===== src/rtl/pr_slot_freeze_pkg.sv =====
// Shared definitions for the PR-slot freeze gate: state encoding, drop-counter width
// and the saturating increment used by the drain counter.
package pr_slot_freeze_pkg;

  localparam int unsigned DROP_CNT_W = 16;

  typedef logic [1:0] state_t;

  localparam state_t ST_RUN      = 2'd0;
  localparam state_t ST_WAIT_EOP = 2'd1;
  localparam state_t ST_ABORT    = 2'd2;
  localparam state_t ST_FROZEN   = 2'd3;

  function automatic logic [DROP_CNT_W-1:0] sat_inc(input logic [DROP_CNT_W-1:0] v);
    if (v == {DROP_CNT_W{1'b1}}) begin
      sat_inc = v;
    end else begin
      sat_inc = v + DROP_CNT_W'(1);
    end
  endfunction

endpackage


===== src/rtl/pcie_ss_axis_if.sv =====
// AXI-Stream bundle used on both sides of the PR-slot freeze gate.
interface pcie_ss_axis_if #(
  parameter int DATA_W = 64,
  parameter int USER_W = 10
);
  logic              tvalid;
  logic              tready;
  logic              tlast;
  logic [USER_W-1:0] tuser_vendor;
  logic [DATA_W-1:0] tdata;
  logic [DATA_W/8-1:0] tkeep;

  modport sink   (input tvalid, tlast, tuser_vendor, tdata, tkeep, output tready);
  modport source (output tvalid, tlast, tuser_vendor, tdata, tkeep, input tready);
endinterface


===== src/rtl/pr_slot_freeze_eop_gate.sv =====
// Freezes a stream at a packet boundary for partial reconfiguration, force-terminating
// a stalled packet after TIMEOUT_CYCLES. Define PR_FREEZE_DRAIN_EN to discard upstream beats while frozen.
module pr_slot_freeze_eop_gate
  import pr_slot_freeze_pkg::*;
#(
  parameter int unsigned TIMEOUT_CYCLES = 4096
) (
  input  logic                  clk,
  input  logic                  rst,
  input  logic                  pr_freeze,
  pcie_ss_axis_if.sink          axis_snk_if,
  pcie_ss_axis_if.source        axis_src_if,
  output logic                  freeze_ack,
  output logic                  eop_timeout,
  output logic [DROP_CNT_W-1:0] drop_cnt
);

  localparam logic [15:0] WAIT_LAST = 16'(TIMEOUT_CYCLES - 32'd1);

`ifdef PR_FREEZE_DRAIN_EN
  localparam logic FROZEN_READY = 1'b1;
`else
  localparam logic FROZEN_READY = 1'b0;
`endif

  state_t      r_state;
  logic        r_in_pkt;
  logic [15:0] r_wait_cnt;
  logic        r_eop_timeout;

  state_t      w_state_nxt;
  logic        w_in_pkt_nxt;
  logic [15:0] w_wait_cnt_nxt;
  logic        w_eop_timeout_nxt;
  logic        w_pass;
  logic        w_accept;
  logic        w_in_pkt_upd;

  assign w_pass       = (r_state == ST_RUN) || (r_state == ST_WAIT_EOP);
  assign w_accept     = w_pass && !rst && axis_snk_if.tvalid && axis_src_if.tready;
  assign w_in_pkt_upd = w_accept ? !axis_snk_if.tlast : r_in_pkt;

  // Stream muxing: pass-through, synthetic terminating beat, or blocked.
  always_comb begin
    axis_src_if.tvalid       = 1'b0;
    axis_src_if.tlast        = axis_snk_if.tlast;
    axis_src_if.tdata        = axis_snk_if.tdata;
    axis_src_if.tkeep        = axis_snk_if.tkeep;
    axis_src_if.tuser_vendor = axis_snk_if.tuser_vendor;
    axis_snk_if.tready       = 1'b0;
    if (rst) begin
      axis_src_if.tvalid = 1'b0;
      axis_snk_if.tready = 1'b0;
    end else begin
      case (r_state)
        ST_RUN, ST_WAIT_EOP: begin
          axis_src_if.tvalid = axis_snk_if.tvalid;
          axis_snk_if.tready = axis_src_if.tready;
        end
        ST_ABORT: begin
          axis_src_if.tvalid       = 1'b1;
          axis_src_if.tlast        = 1'b1;
          axis_src_if.tdata        = '0;
          axis_src_if.tkeep        = '0;
          axis_src_if.tuser_vendor = '0;
          axis_snk_if.tready       = 1'b0;
        end
        ST_FROZEN: begin
          axis_src_if.tvalid = 1'b0;
          axis_snk_if.tready = FROZEN_READY;
        end
        default: begin
          axis_src_if.tvalid = 1'b0;
          axis_snk_if.tready = 1'b0;
        end
      endcase
    end
  end

  // Next-state, packet tracking and EOP wait timer.
  always_comb begin
    w_state_nxt       = r_state;
    w_in_pkt_nxt      = w_in_pkt_upd;
    w_wait_cnt_nxt    = r_wait_cnt;
    w_eop_timeout_nxt = r_eop_timeout;
    case (r_state)
      ST_RUN: begin
        w_wait_cnt_nxt = 16'd0;
        if (pr_freeze) begin
          w_state_nxt = w_in_pkt_upd ? ST_WAIT_EOP : ST_FROZEN;
        end else begin
          w_state_nxt = ST_RUN;
        end
      end
      ST_WAIT_EOP: begin
        if (w_accept && axis_snk_if.tlast) begin
          w_state_nxt = ST_FROZEN;
        end else if (!pr_freeze) begin
          w_state_nxt = ST_RUN;
        end else if (r_wait_cnt == WAIT_LAST) begin
          w_state_nxt       = ST_ABORT;
          w_eop_timeout_nxt = 1'b1;
        end else begin
          w_wait_cnt_nxt = r_wait_cnt + 16'd1;
        end
      end
      ST_ABORT: begin
        // The synthetic beat is always delivered, even if the freeze request is withdrawn.
        if (axis_src_if.tready) begin
          w_state_nxt  = ST_FROZEN;
          w_in_pkt_nxt = 1'b0;
        end else begin
          w_state_nxt = ST_ABORT;
        end
      end
      ST_FROZEN: begin
        w_in_pkt_nxt = 1'b0;
        if (!pr_freeze) begin
          w_state_nxt       = ST_RUN;
          w_eop_timeout_nxt = 1'b0;
        end else begin
          w_state_nxt = ST_FROZEN;
        end
      end
      default: begin
        w_state_nxt  = ST_RUN;
        w_in_pkt_nxt = 1'b0;
      end
    endcase
  end

  // State and control registers.
  always_ff @(posedge clk) begin
    if (rst) begin
      r_state       <= ST_RUN;
      r_in_pkt      <= 1'b0;
      r_wait_cnt    <= 16'd0;
      r_eop_timeout <= 1'b0;
    end else begin
      r_state       <= w_state_nxt;
      r_in_pkt      <= w_in_pkt_nxt;
      r_wait_cnt    <= w_wait_cnt_nxt;
      r_eop_timeout <= w_eop_timeout_nxt;
    end
  end

  assign freeze_ack  = (r_state == ST_FROZEN) && !rst;
  assign eop_timeout = r_eop_timeout;

`ifdef PR_FREEZE_DRAIN_EN
  logic [DROP_CNT_W-1:0] r_drop_cnt;

  // Saturating count of beats discarded while frozen.
  always_ff @(posedge clk) begin
    if (rst) begin
      r_drop_cnt <= '0;
    end else if ((r_state == ST_FROZEN) && axis_snk_if.tvalid) begin
      r_drop_cnt <= sat_inc(r_drop_cnt);
    end else begin
      r_drop_cnt <= r_drop_cnt;
    end
  end

  assign drop_cnt = r_drop_cnt;
`else
  assign drop_cnt = '0;
`endif

endmodule


===== src/flat_wrapper.sv =====
// flat-port wrapper written by rule: the top's interface ports become plain ports
module pr_slot_freeze_eop_gate_flat import pr_slot_freeze_pkg::*;
#(
  parameter int unsigned TIMEOUT_CYCLES = 4096
)
  (clk, rst, pr_freeze, freeze_ack, eop_timeout, drop_cnt, axis_snk_if_tvalid, axis_snk_if_tlast, axis_snk_if_tuser_vendor, axis_snk_if_tdata, axis_snk_if_tkeep, axis_snk_if_tready, axis_src_if_tvalid, axis_src_if_tlast, axis_src_if_tuser_vendor, axis_src_if_tdata, axis_src_if_tkeep, axis_src_if_tready);
  pcie_ss_axis_if #(.DATA_W(64), .USER_W(10)) axis_snk_if_i ();
  pcie_ss_axis_if #(.DATA_W(64), .USER_W(10)) axis_src_if_i ();
  input  logic clk;
  input  logic rst;
  input  logic pr_freeze;
  output logic freeze_ack;
  output logic eop_timeout;
  output logic [DROP_CNT_W-1:0] drop_cnt;
  input wire logic [$bits(axis_snk_if_i.tvalid)-1:0] axis_snk_if_tvalid;
  input wire logic [$bits(axis_snk_if_i.tlast)-1:0] axis_snk_if_tlast;
  input wire logic [$bits(axis_snk_if_i.tuser_vendor)-1:0] axis_snk_if_tuser_vendor;
  input wire logic [$bits(axis_snk_if_i.tdata)-1:0] axis_snk_if_tdata;
  input wire logic [$bits(axis_snk_if_i.tkeep)-1:0] axis_snk_if_tkeep;
  output wire logic [$bits(axis_snk_if_i.tready)-1:0] axis_snk_if_tready;
  output wire logic [$bits(axis_src_if_i.tvalid)-1:0] axis_src_if_tvalid;
  output wire logic [$bits(axis_src_if_i.tlast)-1:0] axis_src_if_tlast;
  output wire logic [$bits(axis_src_if_i.tuser_vendor)-1:0] axis_src_if_tuser_vendor;
  output wire logic [$bits(axis_src_if_i.tdata)-1:0] axis_src_if_tdata;
  output wire logic [$bits(axis_src_if_i.tkeep)-1:0] axis_src_if_tkeep;
  input wire logic [$bits(axis_src_if_i.tready)-1:0] axis_src_if_tready;
  assign axis_snk_if_i.tvalid = axis_snk_if_tvalid;
  assign axis_snk_if_i.tlast = axis_snk_if_tlast;
  assign axis_snk_if_i.tuser_vendor = axis_snk_if_tuser_vendor;
  assign axis_snk_if_i.tdata = axis_snk_if_tdata;
  assign axis_snk_if_i.tkeep = axis_snk_if_tkeep;
  assign axis_snk_if_tready = axis_snk_if_i.tready;
  assign axis_src_if_tvalid = axis_src_if_i.tvalid;
  assign axis_src_if_tlast = axis_src_if_i.tlast;
  assign axis_src_if_tuser_vendor = axis_src_if_i.tuser_vendor;
  assign axis_src_if_tdata = axis_src_if_i.tdata;
  assign axis_src_if_tkeep = axis_src_if_i.tkeep;
  assign axis_src_if_i.tready = axis_src_if_tready;
  pr_slot_freeze_eop_gate #(.TIMEOUT_CYCLES(TIMEOUT_CYCLES)) u_core (.clk(clk), .rst(rst), .pr_freeze(pr_freeze), .axis_snk_if(axis_snk_if_i), .axis_src_if(axis_src_if_i), .freeze_ack(freeze_ack), .eop_timeout(eop_timeout), .drop_cnt(drop_cnt));
endmodule

===== config.mk =====
export PLATFORM = asap7
export DESIGN_NAME = pr_slot_freeze_eop_gate_flat
export DESIGN_NICKNAME = d
export VERILOG_FILES = /design/src/rtl/pr_slot_freeze_pkg.sv /design/src/rtl/pcie_ss_axis_if.sv /design/src/rtl/pr_slot_freeze_eop_gate.sv /design/src/flat_wrapper.sv
export SDC_FILE = /design/constraint.sdc
export NUM_CORES = 1
export LEC_CHECK = 0
export ABC_AREA = 1
export BUFFER_PORTS_ARGS = -buffer_cell BUFx3_ASAP7_75t_R
export CORE_MARGIN = 1
export CORE_UTILIZATION = 40
export CORNER = TC
export DETAILED_ROUTE_END_ITERATION = 10
export PLACE_DENSITY = 0.8
export SLEW_MARGIN = 40
export SYNTH_ARGS = -nofsm -noshare
export SYNTH_HDL_FRONTEND = slang
export SYNTH_SLANG_ARGS = --single-unit

===== constraint.sdc =====
# times in ps, capacitances in fF
create_clock -name clk -period 790 [get_ports clk]
set_input_delay 158 -clock clk [delete_from_list [all_inputs] [get_ports clk]]
set_output_delay 158 -clock clk [all_outputs]
set_load 1 [all_outputs]

### Word-level counts from Yosys, hierarchy flattened

Index checks and enable logic that the tools add are counted.

* eq/ne operators: 10
* $add $sub $neg: 1
* mux-type cells: 32
* reduce and logical (&&, ||, !) cells: 15

Operators by type and width (number)
* two-way mux 64 bit: 2
* two-way mux 16 bit: 3
* case mux 16 bit (2 select lines): 1
* two-way mux 10 bit: 2
* adder 16 x 1 -> 16 bit (second input constant): 1
* equality test 16 x 12 -> 1 bit (second input constant): 1
* two-way mux 8 bit: 2
* two-way mux 2 bit: 6
* two-way mux 1 bit: 11
* != test 2 bit (second input constant): 5
* case mux 2 bit (4 select lines): 1
* case mux 1 bit (2 select lines): 3
* logical AND 1 bit: 5
* AND reduction 5 bit: 1
* equality test 2 bit (second input constant): 2
* != test 4 bit (second input constant): 1
* AND reduction 4 bit: 1
* nonzero test 2 bit: 2
* OR reduction 2 bit: 2
* case mux 1 bit (3 select lines): 1
* equality test 2 x 1 -> 1 bit (second input constant): 1
* logical NOT 1 bit: 2
* logical NOT 2 bit: 1
* logical OR 1 bit: 1

* register bits after elaboration: 20
* output and inout bits: 103
* input port bits: 88
* word-level logic and storage cells: 62

### Longest topological paths before layout

Gate-level depths: netlist of the first run.

* depth after elaboration: 9
* gate-level depth with buffers: 9
* depth with buffers taken out: 8

### Least setup slack after synthesis of the first run

Ideal clock, no wire load.

* kind: input to output
* from: in rst
* to: out axis_src_if_tdata[0]
* buffers on the path: 2
* required time: 632.0 ps
* cell stages on the path: 6
* path slack: 316.9 ps
* arrival: 315.1 ps
* cell sequence: BUFx3 -> NOR2x1 -> AND2x2 -> INVx1 -> BUFx2 -> AND2x2

* cells in the longest elaborated chain, start to end: 1

RTL lines
* start: declaration: line flat_wrapper.sv:10 `input logic rst;`
* two-way mux 64 bit: line pr_slot_freeze_eop_gate.sv:51 `if (rst) begin`
* end: declaration: line flat_wrapper.sv:24 `output wire logic [$bits(axis_src_if_i.tdata)-1:0] axis_src_if_tdata;`

No other way between the ends.

### Worst setup path in the final report of the first run

* from: in rst
* to: out axis_src_if_tdata[2]

The elaborated chain is that of the path after synthesis.

==> results of run 1 <==
==> flip-flops by register name, indices dropped and copies added, names as in the netlist <==
name                cells
u_core.r_in_pkt         1
u_core.eop_timeout      1
u_core.r_wait_cnt      16
u_core.r_state          2
==> routing by layer <==
| layer | wire length, microns | share of wire |
|---|---|---|
| M7 | 0 | 0 |
| M3 | 464 | 0.44 |
| M2 | 366 | 0.35 |
| M5 | 63 | 0.060 |
| M6 | 0 | 0 |
| M4 | 157 | 0.15 |
==> report_power, final <==
part           total [uW]  switching, uW  internal [uW]
clock network        16.5           10.3           6.24
registers            33.9           2.37           31.5
logic                74.0           33.8           40.1
total                 124           46.5           77.9
==> cells by family (layout without fill, tap and decap cells) <==
group                     Yosys count  count (layout)  share of synthesized area
AOI/OAI and AO/OA                  65              65                     0.2163
xor gates and xnor gates            1               1                   0.004731
buffers and inverters              60             209                     0.1140
DFF                                20              20                     0.1720
other                               1              16                   0.001290
and+or+nand+nor                   170             170                     0.4916
==> layout by cell type (no fill, tap or decap), types with 3 or more instances in the layout <==
cell and instances:
NAND2x2 12, NAND3x1 5, TIELOx1 16, AOI21x1 26
BUFx3 175, AO21x1 7, OAI21x1 21, DFFHQNx1 20
INVx1 25, NOR2x1 25, NAND2x1 23, OA21x2 9
AND3x1 3, BUFx2 3, AND2x2 91, NOR2x2 4
==> area by class of cell <==
class | instances | area (sq um) | area share
multi-input cells | 236 | 24.16 | 0.4851
well taps | 66 | 1.925 | 0.03864
repair buffers | 176 | 15.45 | 0.3103
inverters | 29 | 1.400 | 0.02810
flip-flops and latches | 20 | 5.832 | 0.1171
tie cells | 16 | 0.6998 | 0.01405
clock buffers | 4 | 0.3353 | 0.006733
==> metrics by stage <==
step           instance area [sq um]  instances  power [uW]    util  hold slack [ps]
5_1_grt                        49.81        547       129.0  0.6125            54.37
3_3_place_gp                   49.47        543       109.6  0.6084            53.15
3_5_place_dp                   49.47        543       110.0  0.6084            54.06
2_1_floorplan                  34.55        332       81.09       -            51.38
6_report                       49.81        547       124.4  0.6125            52.36
4_1_cts                        49.81        547       125.4  0.6125            52.65
==> final timing paths <==
check / end / slack, ps / from
worst max-delay path: axis_src_if_tdata[2] / 222 / rst
worst min-delay path: u_core.eop_timeout / 52 / u_core.eop_timeout
worst max register to register: u_core.r_wait_cnt[12] / 359 / u_core.r_wait_cnt[0]
worst min register to register: u_core.eop_timeout / 52 / u_core.eop_timeout
==> impl_metrics.tcl, run 1 <==
set metrics [dict create \
    outcome "completed" \
    io_pins 191 \
    syn_area_sq_um 33.90 \
    antenna_cells 0 \
    synth_area_per_cell_sq_um 0.1069 \
    fp.coreArea_sq_um 81.31 \
    cts_resized 0 \
    hold_violations 0 \
    post_cts.repair.setup_buffers 0 \
    worst_slew_pin_slew_ps 175.8 \
    drtIter0Drc 56 \
    cp_max_fo 58 \
    yosysTopAreaCell "AND2x2" \
    grt_pass1_wl_mm 1.557 \
    finalNetCount 570 \
    dieArea_sq_um 125.6 \
    routed_wl_mm 1.051 \
    ir_worst_vdd_v 0.0007887 \
    drc 0 \
    cp_top_family "buffers and inverters" \
    worst-path-buf-inv 4 \
    ys_seq_elements 20 \
    post-place-ws_ps 224.3 \
    yosysMostFrequentCell "AND2x2" \
    synth_common_cells "AND2x2 (91), BUFx2 (28), AOI21x1 (26), INVx1 (26), NOR2x1 (25)" \
    maxSlewViolCount 0 \
    maxCapViolCount 0 \
    fin_setup_tns_ps 0 \
    antenna_left 0 \
    yosysTopAreaCellShare 0.2348 \
    cts_inserted_buffers 3 \
    setup_ws_ps 222.4 \
    cellPowerDensity_nw_per_um2 2498 \
    async_flop_share 0 \
    start_util 0.4169 \
    place_congestion 0.6012 \
    setup_viol_count_final 0 \
    crit_path_max_incr_delay_ps 51 \
    grt_use_m3 0.1920 \
    rsz0062_at_grt "false" \
    synth_cell_type_count 27 \
    syn2layout_area_growth_pct 46.93 \
    synth_area_leaders "AND2x2 (23%), DFFHQNx1 (17%), AOI21x1 (8.9%), OAI21x1 (7.2%), NOR2x1 (6.5%)" \
    busiest_layer "M2" \
    io_buffer_count 174 \
    worst_setup_path_end_kind "primary output" \
    cp_cell_sequence "BUFx3 -> NOR2x1 -> AND2x2 -> INVx2 -> BUFx6f -> AND2x2 -> BUFx3" \
    netlist_instances 317 \
    use_m4 0.04870 \
    crit_slowest_cell "BUFx6f" \
    vias 3108 \
    post-route-period-util 0.7185 \
    yosysSeqAreaShare 0.1720 \
    viasPerCell 5.682 \
    root_buffer "BUFx2" \
    startpoint_type "primary input" \
    die_w_microns 11.21 \
    htreeDepth 1 \
    path_class "primary input to primary output" \
    grt_use_total 0.09903 \
    skew_ps 4.583 \
    firstDrtPassIters 4 \
    numClockSinks 20 \
    crit_arrival_ps 410 \
    clk_pin_slew_ps 37 \
    grt-ovfl-total 0 \
    wl_per_cell_microns 1.921 \
    grt_max_degree 59 \
    yosysWarnings 1 \
    fp-row-count 33 \
    hold_buffers 0 \
    p_leak_uw 0.04599 \
    synth_ff_type "DFFHQNx1" \
    dieHeight_microns 11.21 \
    fmax_mhz 1762 \
    hold_depth 1 \
    r2r_cells 8 \
    grt_pass1_vias 2944 \
    slew_headroom 0.4507 \
    drive_gt1_frac 0.6299 \
    clk_latency_ps 49 \
    fillers 506 \
    clockBufferDepth 2 \
    dp_hpwl_microns 915.5 \
    use_m2 0.2106 \
    hold_path_class "flop to flop" \
    cp.required_ps 632 \
    cts_tree "done" \
    min_period_ps 567.6 \
    cp.depth 7 \
]
Note: power is estimated with default switching activity, not from simulation.
==> run 2: changes to the inputs <==
- CORE_UTILIZATION: 40 -> 39
- PLACE_DENSITY: 0.8 -> 0.82
- clock period: 790 -> 500 ps (I/O delays scaled with it)
==> run 2 against run 1 <==
Compared with the run above:
- worst setup slack got worse by 160 ps
- routed wire length decreased by 4.5%
- via count grew 0.84%
- non-clock buffer count rose by 3
- clock-buffer cell count decreased by 1
- combinational power up 62%
- cell area grew 0.41%
- global-route usage is 0.88 points lower
- highest routed layer unchanged
- sequential power up 58%
- largest cell class unchanged
- clock power is 24% higher
- critical path type unchanged
- cell count rose by 0.73%
==> impl_metrics.tcl, run 2 (same netlist as run 1, synthesis figures left out) <==
set metrics [dict create \
    outcome "completed" \
    drtIter0Drc 48 \
    cts_inserted_buffers 3 \
    place_congestion 0.5378 \
    fmax_mhz 2309 \
    final_common_cell "BUFx3" \
    mostFrequentLayoutCells "BUFx3 (178), AND2x2 (91), AOI21x1 (26), INVx1 (25), NOR2x1 (25)" \
    whs_ps 51.94 \
    vias 3134 \
    routed_wl_mm 1.004 \
    crit_path_end "axis_src_if_tuser_vendor[7]" \
    htreeDepth 1 \
    rrSetupSlack_ps 162 \
    fp.coreArea_sq_um 85.26 \
    power_uw 193.8 \
    wl_m4_microns 155 \
    grt_use_total 0.09026 \
    reg_top3 "u_core.r_wait_cnt x16, u_core.r_state x2" \
    grt_pass1_wl_mm 1.476 \
    worst_slew_pin_slew_ps 129.1 \
    r2r_cells 9 \
    syn2layout_area_growth_pct 47.53 \
    path_class "primary input to primary output" \
    post-route-period-util 0.8661 \
    hold_path_class "flop to flop" \
    clk_pin_slew_ps 34 \
    ir_worst_vdd_v 0.001040 \
    hold_violations 0 \
    io_pins 191 \
    root_buffer "BUFx2" \
    setup_viol_count_final 0 \
    rsz0062_at_grt "false" \
    wl_per_cell_microns 1.822 \
    grt_pass1_vias 2947 \
    drt-m2-wl_microns 321 \
    start_util 0.3976 \
    skew_ps 4.119 \
    p_leak_uw 0.04622 \
    finalNetCount 573 \
    viasPerCell 5.688 \
    maxSlewViolCount 0 \
    cts_tree "done" \
    dp_cells 548 \
    fp-row-count 34 \
    firstDrtPassIters 2 \
    drc 0 \
    die_w_microns 11.32 \
    largest_register "u_core.r_wait_cnt" \
    antenna_left 0 \
    r2r_end "u_core.r_wait_cnt[15]" \
    grt_max_degree 83 \
    startpoint_type "primary input" \
    hold_buffers 0 \
    io_buffer_count 174 \
    cellPowerDensity_nw_per_um2 3876 \
    crit_arrival_ps 333 \
    largest_register_ffs 16 \
    fin_setup_tns_ps 0 \
    clockBufferDepth 2 \
    clk_latency_ps 47 \
    min_period_ps 433.1 \
    drive_gt1_frac 0.6315 \
    dp_hpwl_microns 872.1 \
    cp.required_ps 400 \
    cts_resized 0 \
    reg2reg_from "u_core.r_state[1]" \
    maxCapViolCount 0 \
    cp-startpoint "rst" \
    cp_max_fo 82 \
    dieArea_sq_um 128.2 \
    m3_length_microns 448 \
    grt-ovfl-total 0 \
    post_cts.repair.setup_buffers 0 \
    worst_setup_path_end_kind "primary output" \
    numClockSinks 20 \
    slew_headroom 0.5964 \
    stdcell_count 551 \
    dieHeight_microns 11.32 \
    antenna_cells 0 \
]
==> run 2: changes by cell type in the layout (fill, tap and decap cells not counted), sizes merged <==
cell and change:
BUF +2
==> run 2: routing by layer <==
| metal | global-route usage | part of all wire | up-vias |
|---|---|---|---|
| M2 | 0.1880 | 0.32 | 1506 |
| M3 | 0.1833 | 0.45 | 243 |
| M6 | 0 | 0 | 0 |
| M7 | 0 | 0 | - |
| M1 | - | - | 1289 |
| M5 | 0.02931 | 0.078 | 0 |
| M4 | 0.03887 | 0.15 | 96 |
==> run 2: power breakdown <==
| group | switching [uW] | internal, uW | leakage, uW |
|---|---|---|---|
| Clock | 14.1 | 6.29 | 0.000205 |
| Combinational | 54.0 | 65.7 | 0.0416 |
| Sequential | 3.83 | 49.9 | 0.00440 |
==> run 2: worst min path at each step <==
| stage | startpoint | to | slack [ps] | cells past startpoint |
|---|---|---|---|---|
| finish | u_core.eop_timeout | u_core.eop_timeout | 52 | 1 |
| global route | u_core.eop_timeout | u_core.eop_timeout | 54 | 1 |
| CTS | u_core.eop_timeout | u_core.eop_timeout | 53 | 1 |
| detailed placement | u_core.eop_timeout | u_core.eop_timeout | 54 | 1 |
| global placement | u_core.eop_timeout | u_core.eop_timeout | 53 | 1 |
| floorplan | u_core.eop_timeout | u_core.eop_timeout | 51 | 1 |
==> run 2: final cells by class <==
type                       count  area [sq um]
inverter                      29         1.400
sequential                    20         5.832
multi-input combinational    236         24.16
tie                           16        0.6998
clock buffer                   3        0.2187
fill                         443         35.25
tap                           68         1.983
timing repair buffer         179         15.72
==> run 2: per-stage QoR <==
stage | util | cell area [sq um] | setup WS (ps)
global route | 0.5865 | 50.01 | 66.40
global placement | 0.5840 | 49.79 | 84.43
detailed placement | 0.5840 | 49.79 | 80.04
CTS | 0.5865 | 50.01 | 80.66
floorplan | - | 34.55 | 142.9
finish | 0.5865 | 50.01 | 66.94
==> run 2: critical path, cell delays in order <==
cell	delay [ps]
BUFx3	41
NOR2x1	31
AND2x2	29
INVx2	8
BUFx6f	32
AND2x2	39
BUFx3	18
==> run 3: changes to the inputs <==
- ABC_AREA: 1 -> default
- CAP_MARGIN: default -> 20
- CORE_UTILIZATION: 39 -> 36
- PLACE_DENSITY: 0.82 -> 0.81
==> run 3 against run 2 <==
Compared with the run above:
- combinational power down 23%
- clock-buffer cell count up 1
- sequential cell count unchanged
- global-route usage up 0.33 points
- sequential share of layout area up 1.9 points
- cell area down 14%
- maximum frequency up 9.2%
- via count down 9.1%
- largest power group unchanged
==> impl_metrics.tcl, run 3 <==
set metrics [dict create \
    mostFrequentLayoutCells "BUFx3 (176), AND2x2 (87), DFFHQNx1 (20), INVx1 (17), TIELOx1 (16)" \
    finalNetCount 508 \
    min_period_ps 396.5 \
    grt-ovfl-total 0 \
    yosysTopAreaCell "AND2x2" \
    dieArea_sq_um 114.6 \
    fin_setup_tns_ps 0 \
    synth_fa_ha_area_frac 0 \
    cts_tree "done" \
    synth_area_per_cell_sq_um 0.1066 \
    largest_register "u_core.r_wait_cnt" \
    grt_use_total 0.09352 \
    async_flop_share 0 \
    synth_area_leaders "AND2x2 (28%), DFFHQNx1 (21%), BUFx2 (8.3%), AO21x1 (3.5%), NOR2x1 (3.5%)" \
    yosysTopAreaCellShare 0.2790 \
    hp-start "u_core.r_wait_cnt[7]" \
    grt_max_degree 84 \
    io_buffer_count 174 \
    wl_per_cell_microns 1.906 \
    place_congestion 0.5397 \
    viasPerCell 5.925 \
    numClockSinks 20 \
    cts_resized 0 \
    outcome "completed" \
    firstDrtPassIters 3 \
    syn2layout_area_growth_pct 58.10 \
    synth_compound_area_frac 0.1774 \
    drc 0 \
    startpoint_type "flop" \
    rrSetupSlack_ps 165 \
    slew_headroom 0.5959 \
    maxSlewViolCount 0 \
    power_uw 167.0 \
    die_w_microns 10.70 \
    clk_latency_ps 48 \
    synth-simple-area-share 0.4768 \
    fp-row-count 31 \
    r2r_cells 5 \
    reg_top3 "u_core.r_wait_cnt x16, u_core.r_state x2" \
    root_buffer "BUFx2" \
    dp_hpwl_microns 790 \
    seq_area_sq_um 5.832 \
    yosysWarnings 1 \
    antenna_left 0 \
    final_common_cell "BUFx3" \
    cellPowerDensity_nw_per_um2 3872 \
    drtIter0Drc 86 \
    rsz0062_at_grt "false" \
    cts_inserted_buffers 3 \
    yosysMostFrequentCell "AND2x2" \
    vias 2850 \
    crit_arrival_ps 297 \
    hold_path_class "flop to flop" \
    final_util 0.5964 \
    hold_path_end "u_core.r_wait_cnt[7]" \
    worst_setup_path_end_kind "primary output" \
    whs_ps 57.36 \
    ys_seq_elements 20 \
    synth_common_cells "AND2x2 (87), BUFx2 (31), DFFHQNx1 (20)" \
    htreeDepth 1 \
    reg2reg_from "u_core.r_wait_cnt[0]" \
    multi_input_area_sq_um 18.17 \
    fmax_mhz 2522 \
    largest_register_ffs 16 \
    clockBufferDepth 2 \
    hold_buffers 0 \
    io_pins 191 \
    netlist_instances 256 \
    ir_worst_vdd_v 0.001323 \
    post-route-period-util 0.7930 \
    syn_area_sq_um 27.28 \
    synth_ff_type "DFFHQNx1" \
    grt_pass1_wl_mm 1.377 \
    dieHeight_microns 10.70 \
    routed_wl_microns 917 \
    fp.coreArea_sq_um 72.32 \
    synthXorXnorAreaFrac 0.01176 \
    setup_viol_count_final 0 \
    yosysSeqAreaShare 0.2138 \
    hold_depth 1 \
    grt_pass1_vias 2715 \
    start_util 0.3772 \
    clk_pin_slew_ps 37 \
    hold_violations 0 \
    synth_comb_area_leader "simple AND/OR/NAND/NOR gates" \
    path_class "flop to primary output" \
    cp_max_fo 83 \
    post_cts.repair.setup_buffers 0 \
    worst_slew_pin_slew_ps 129.3 \
    p_leak_uw 0.03996 \
    maxCapViolCount 0 \
    antenna_cells 0 \
    skew_ps 4.288 \
    drive_gt1_frac 0.6874 \
    cp.required_ps 400 \
    synth_cell_type_count 31 \
    r2r_end "u_core.eop_timeout" \
    fillers 379 \
]
[run 3: cells by family (layout without fill, tap and decap cells)]
logic type | after synthesis | after routing
xor gates and xnor gates | 2 | 2
AOI/OAI and AO/OA | 39 | 39
buffers and inverters | 50 | 198
other | 1 | 16
DFF | 20 | 20
and+or+nand+nor | 144 | 144
[run 3: final cells by class]
type / count / share of cell area
Tap cell: 62 / 0.04192
Sequential cell: 20 / 0.1352
Clock buffer: 4 / 0.007776
Timing Repair Buffer: 177 / 0.3604
Tie cell: 16 / 0.01623
Multi-Input combinational cell: 185 / 0.4212
Inverter: 17 / 0.01724
[run 3: metal layers]
layer	GRT usage	wire length (microns)
M6	0	0
M4	0.03642	126
M2	0.2028	332
M3	0.1725	388
M7	0	0
M5	0.04689	71
[run 3: critical path: stages (launching register included)]
cell,delay (ps)
DFFHQNx1,60
INVx1,29
OR3x1,39
BUFx6f,36
AND2x2,42
BUFx3,19
[run 3: report_power, final]
part	internal [uW]	leakage [uW]	switching, uW
combinational	55.9	0.0352	36.6
sequential	48.4	0.00439	0.667
clock	9.85	0.000341	15.5
[run 3: how the worst max path moves through the flow]
stage,from,to,slack (ps),cells past startpoint
after floorplan,rst,axis_src_if_tdata[0],153,5
after CTS,u_core.r_state[0],axis_src_if_tdata[15],113,5
final,u_core.r_state[0],axis_src_if_tdata[15],103,5
after global placement,rst,axis_src_if_tdata[36],135,5
after detailed placement,rst,axis_src_if_tdata[15],130,5
after global routing,u_core.r_state[0],axis_src_if_tdata[15],97,5
[run 3: stage by stage]
step	worst slack (ps)	cells	area, sq um
6_report	103.5	481	43.13
5_1_grt	97.43	481	43.13
4_1_cts	113.4	481	43.13
3_5_place_dp	130.5	477	42.79
3_3_place_gp	134.8	477	42.79
2_1_floorplan	153.1	271	27.94
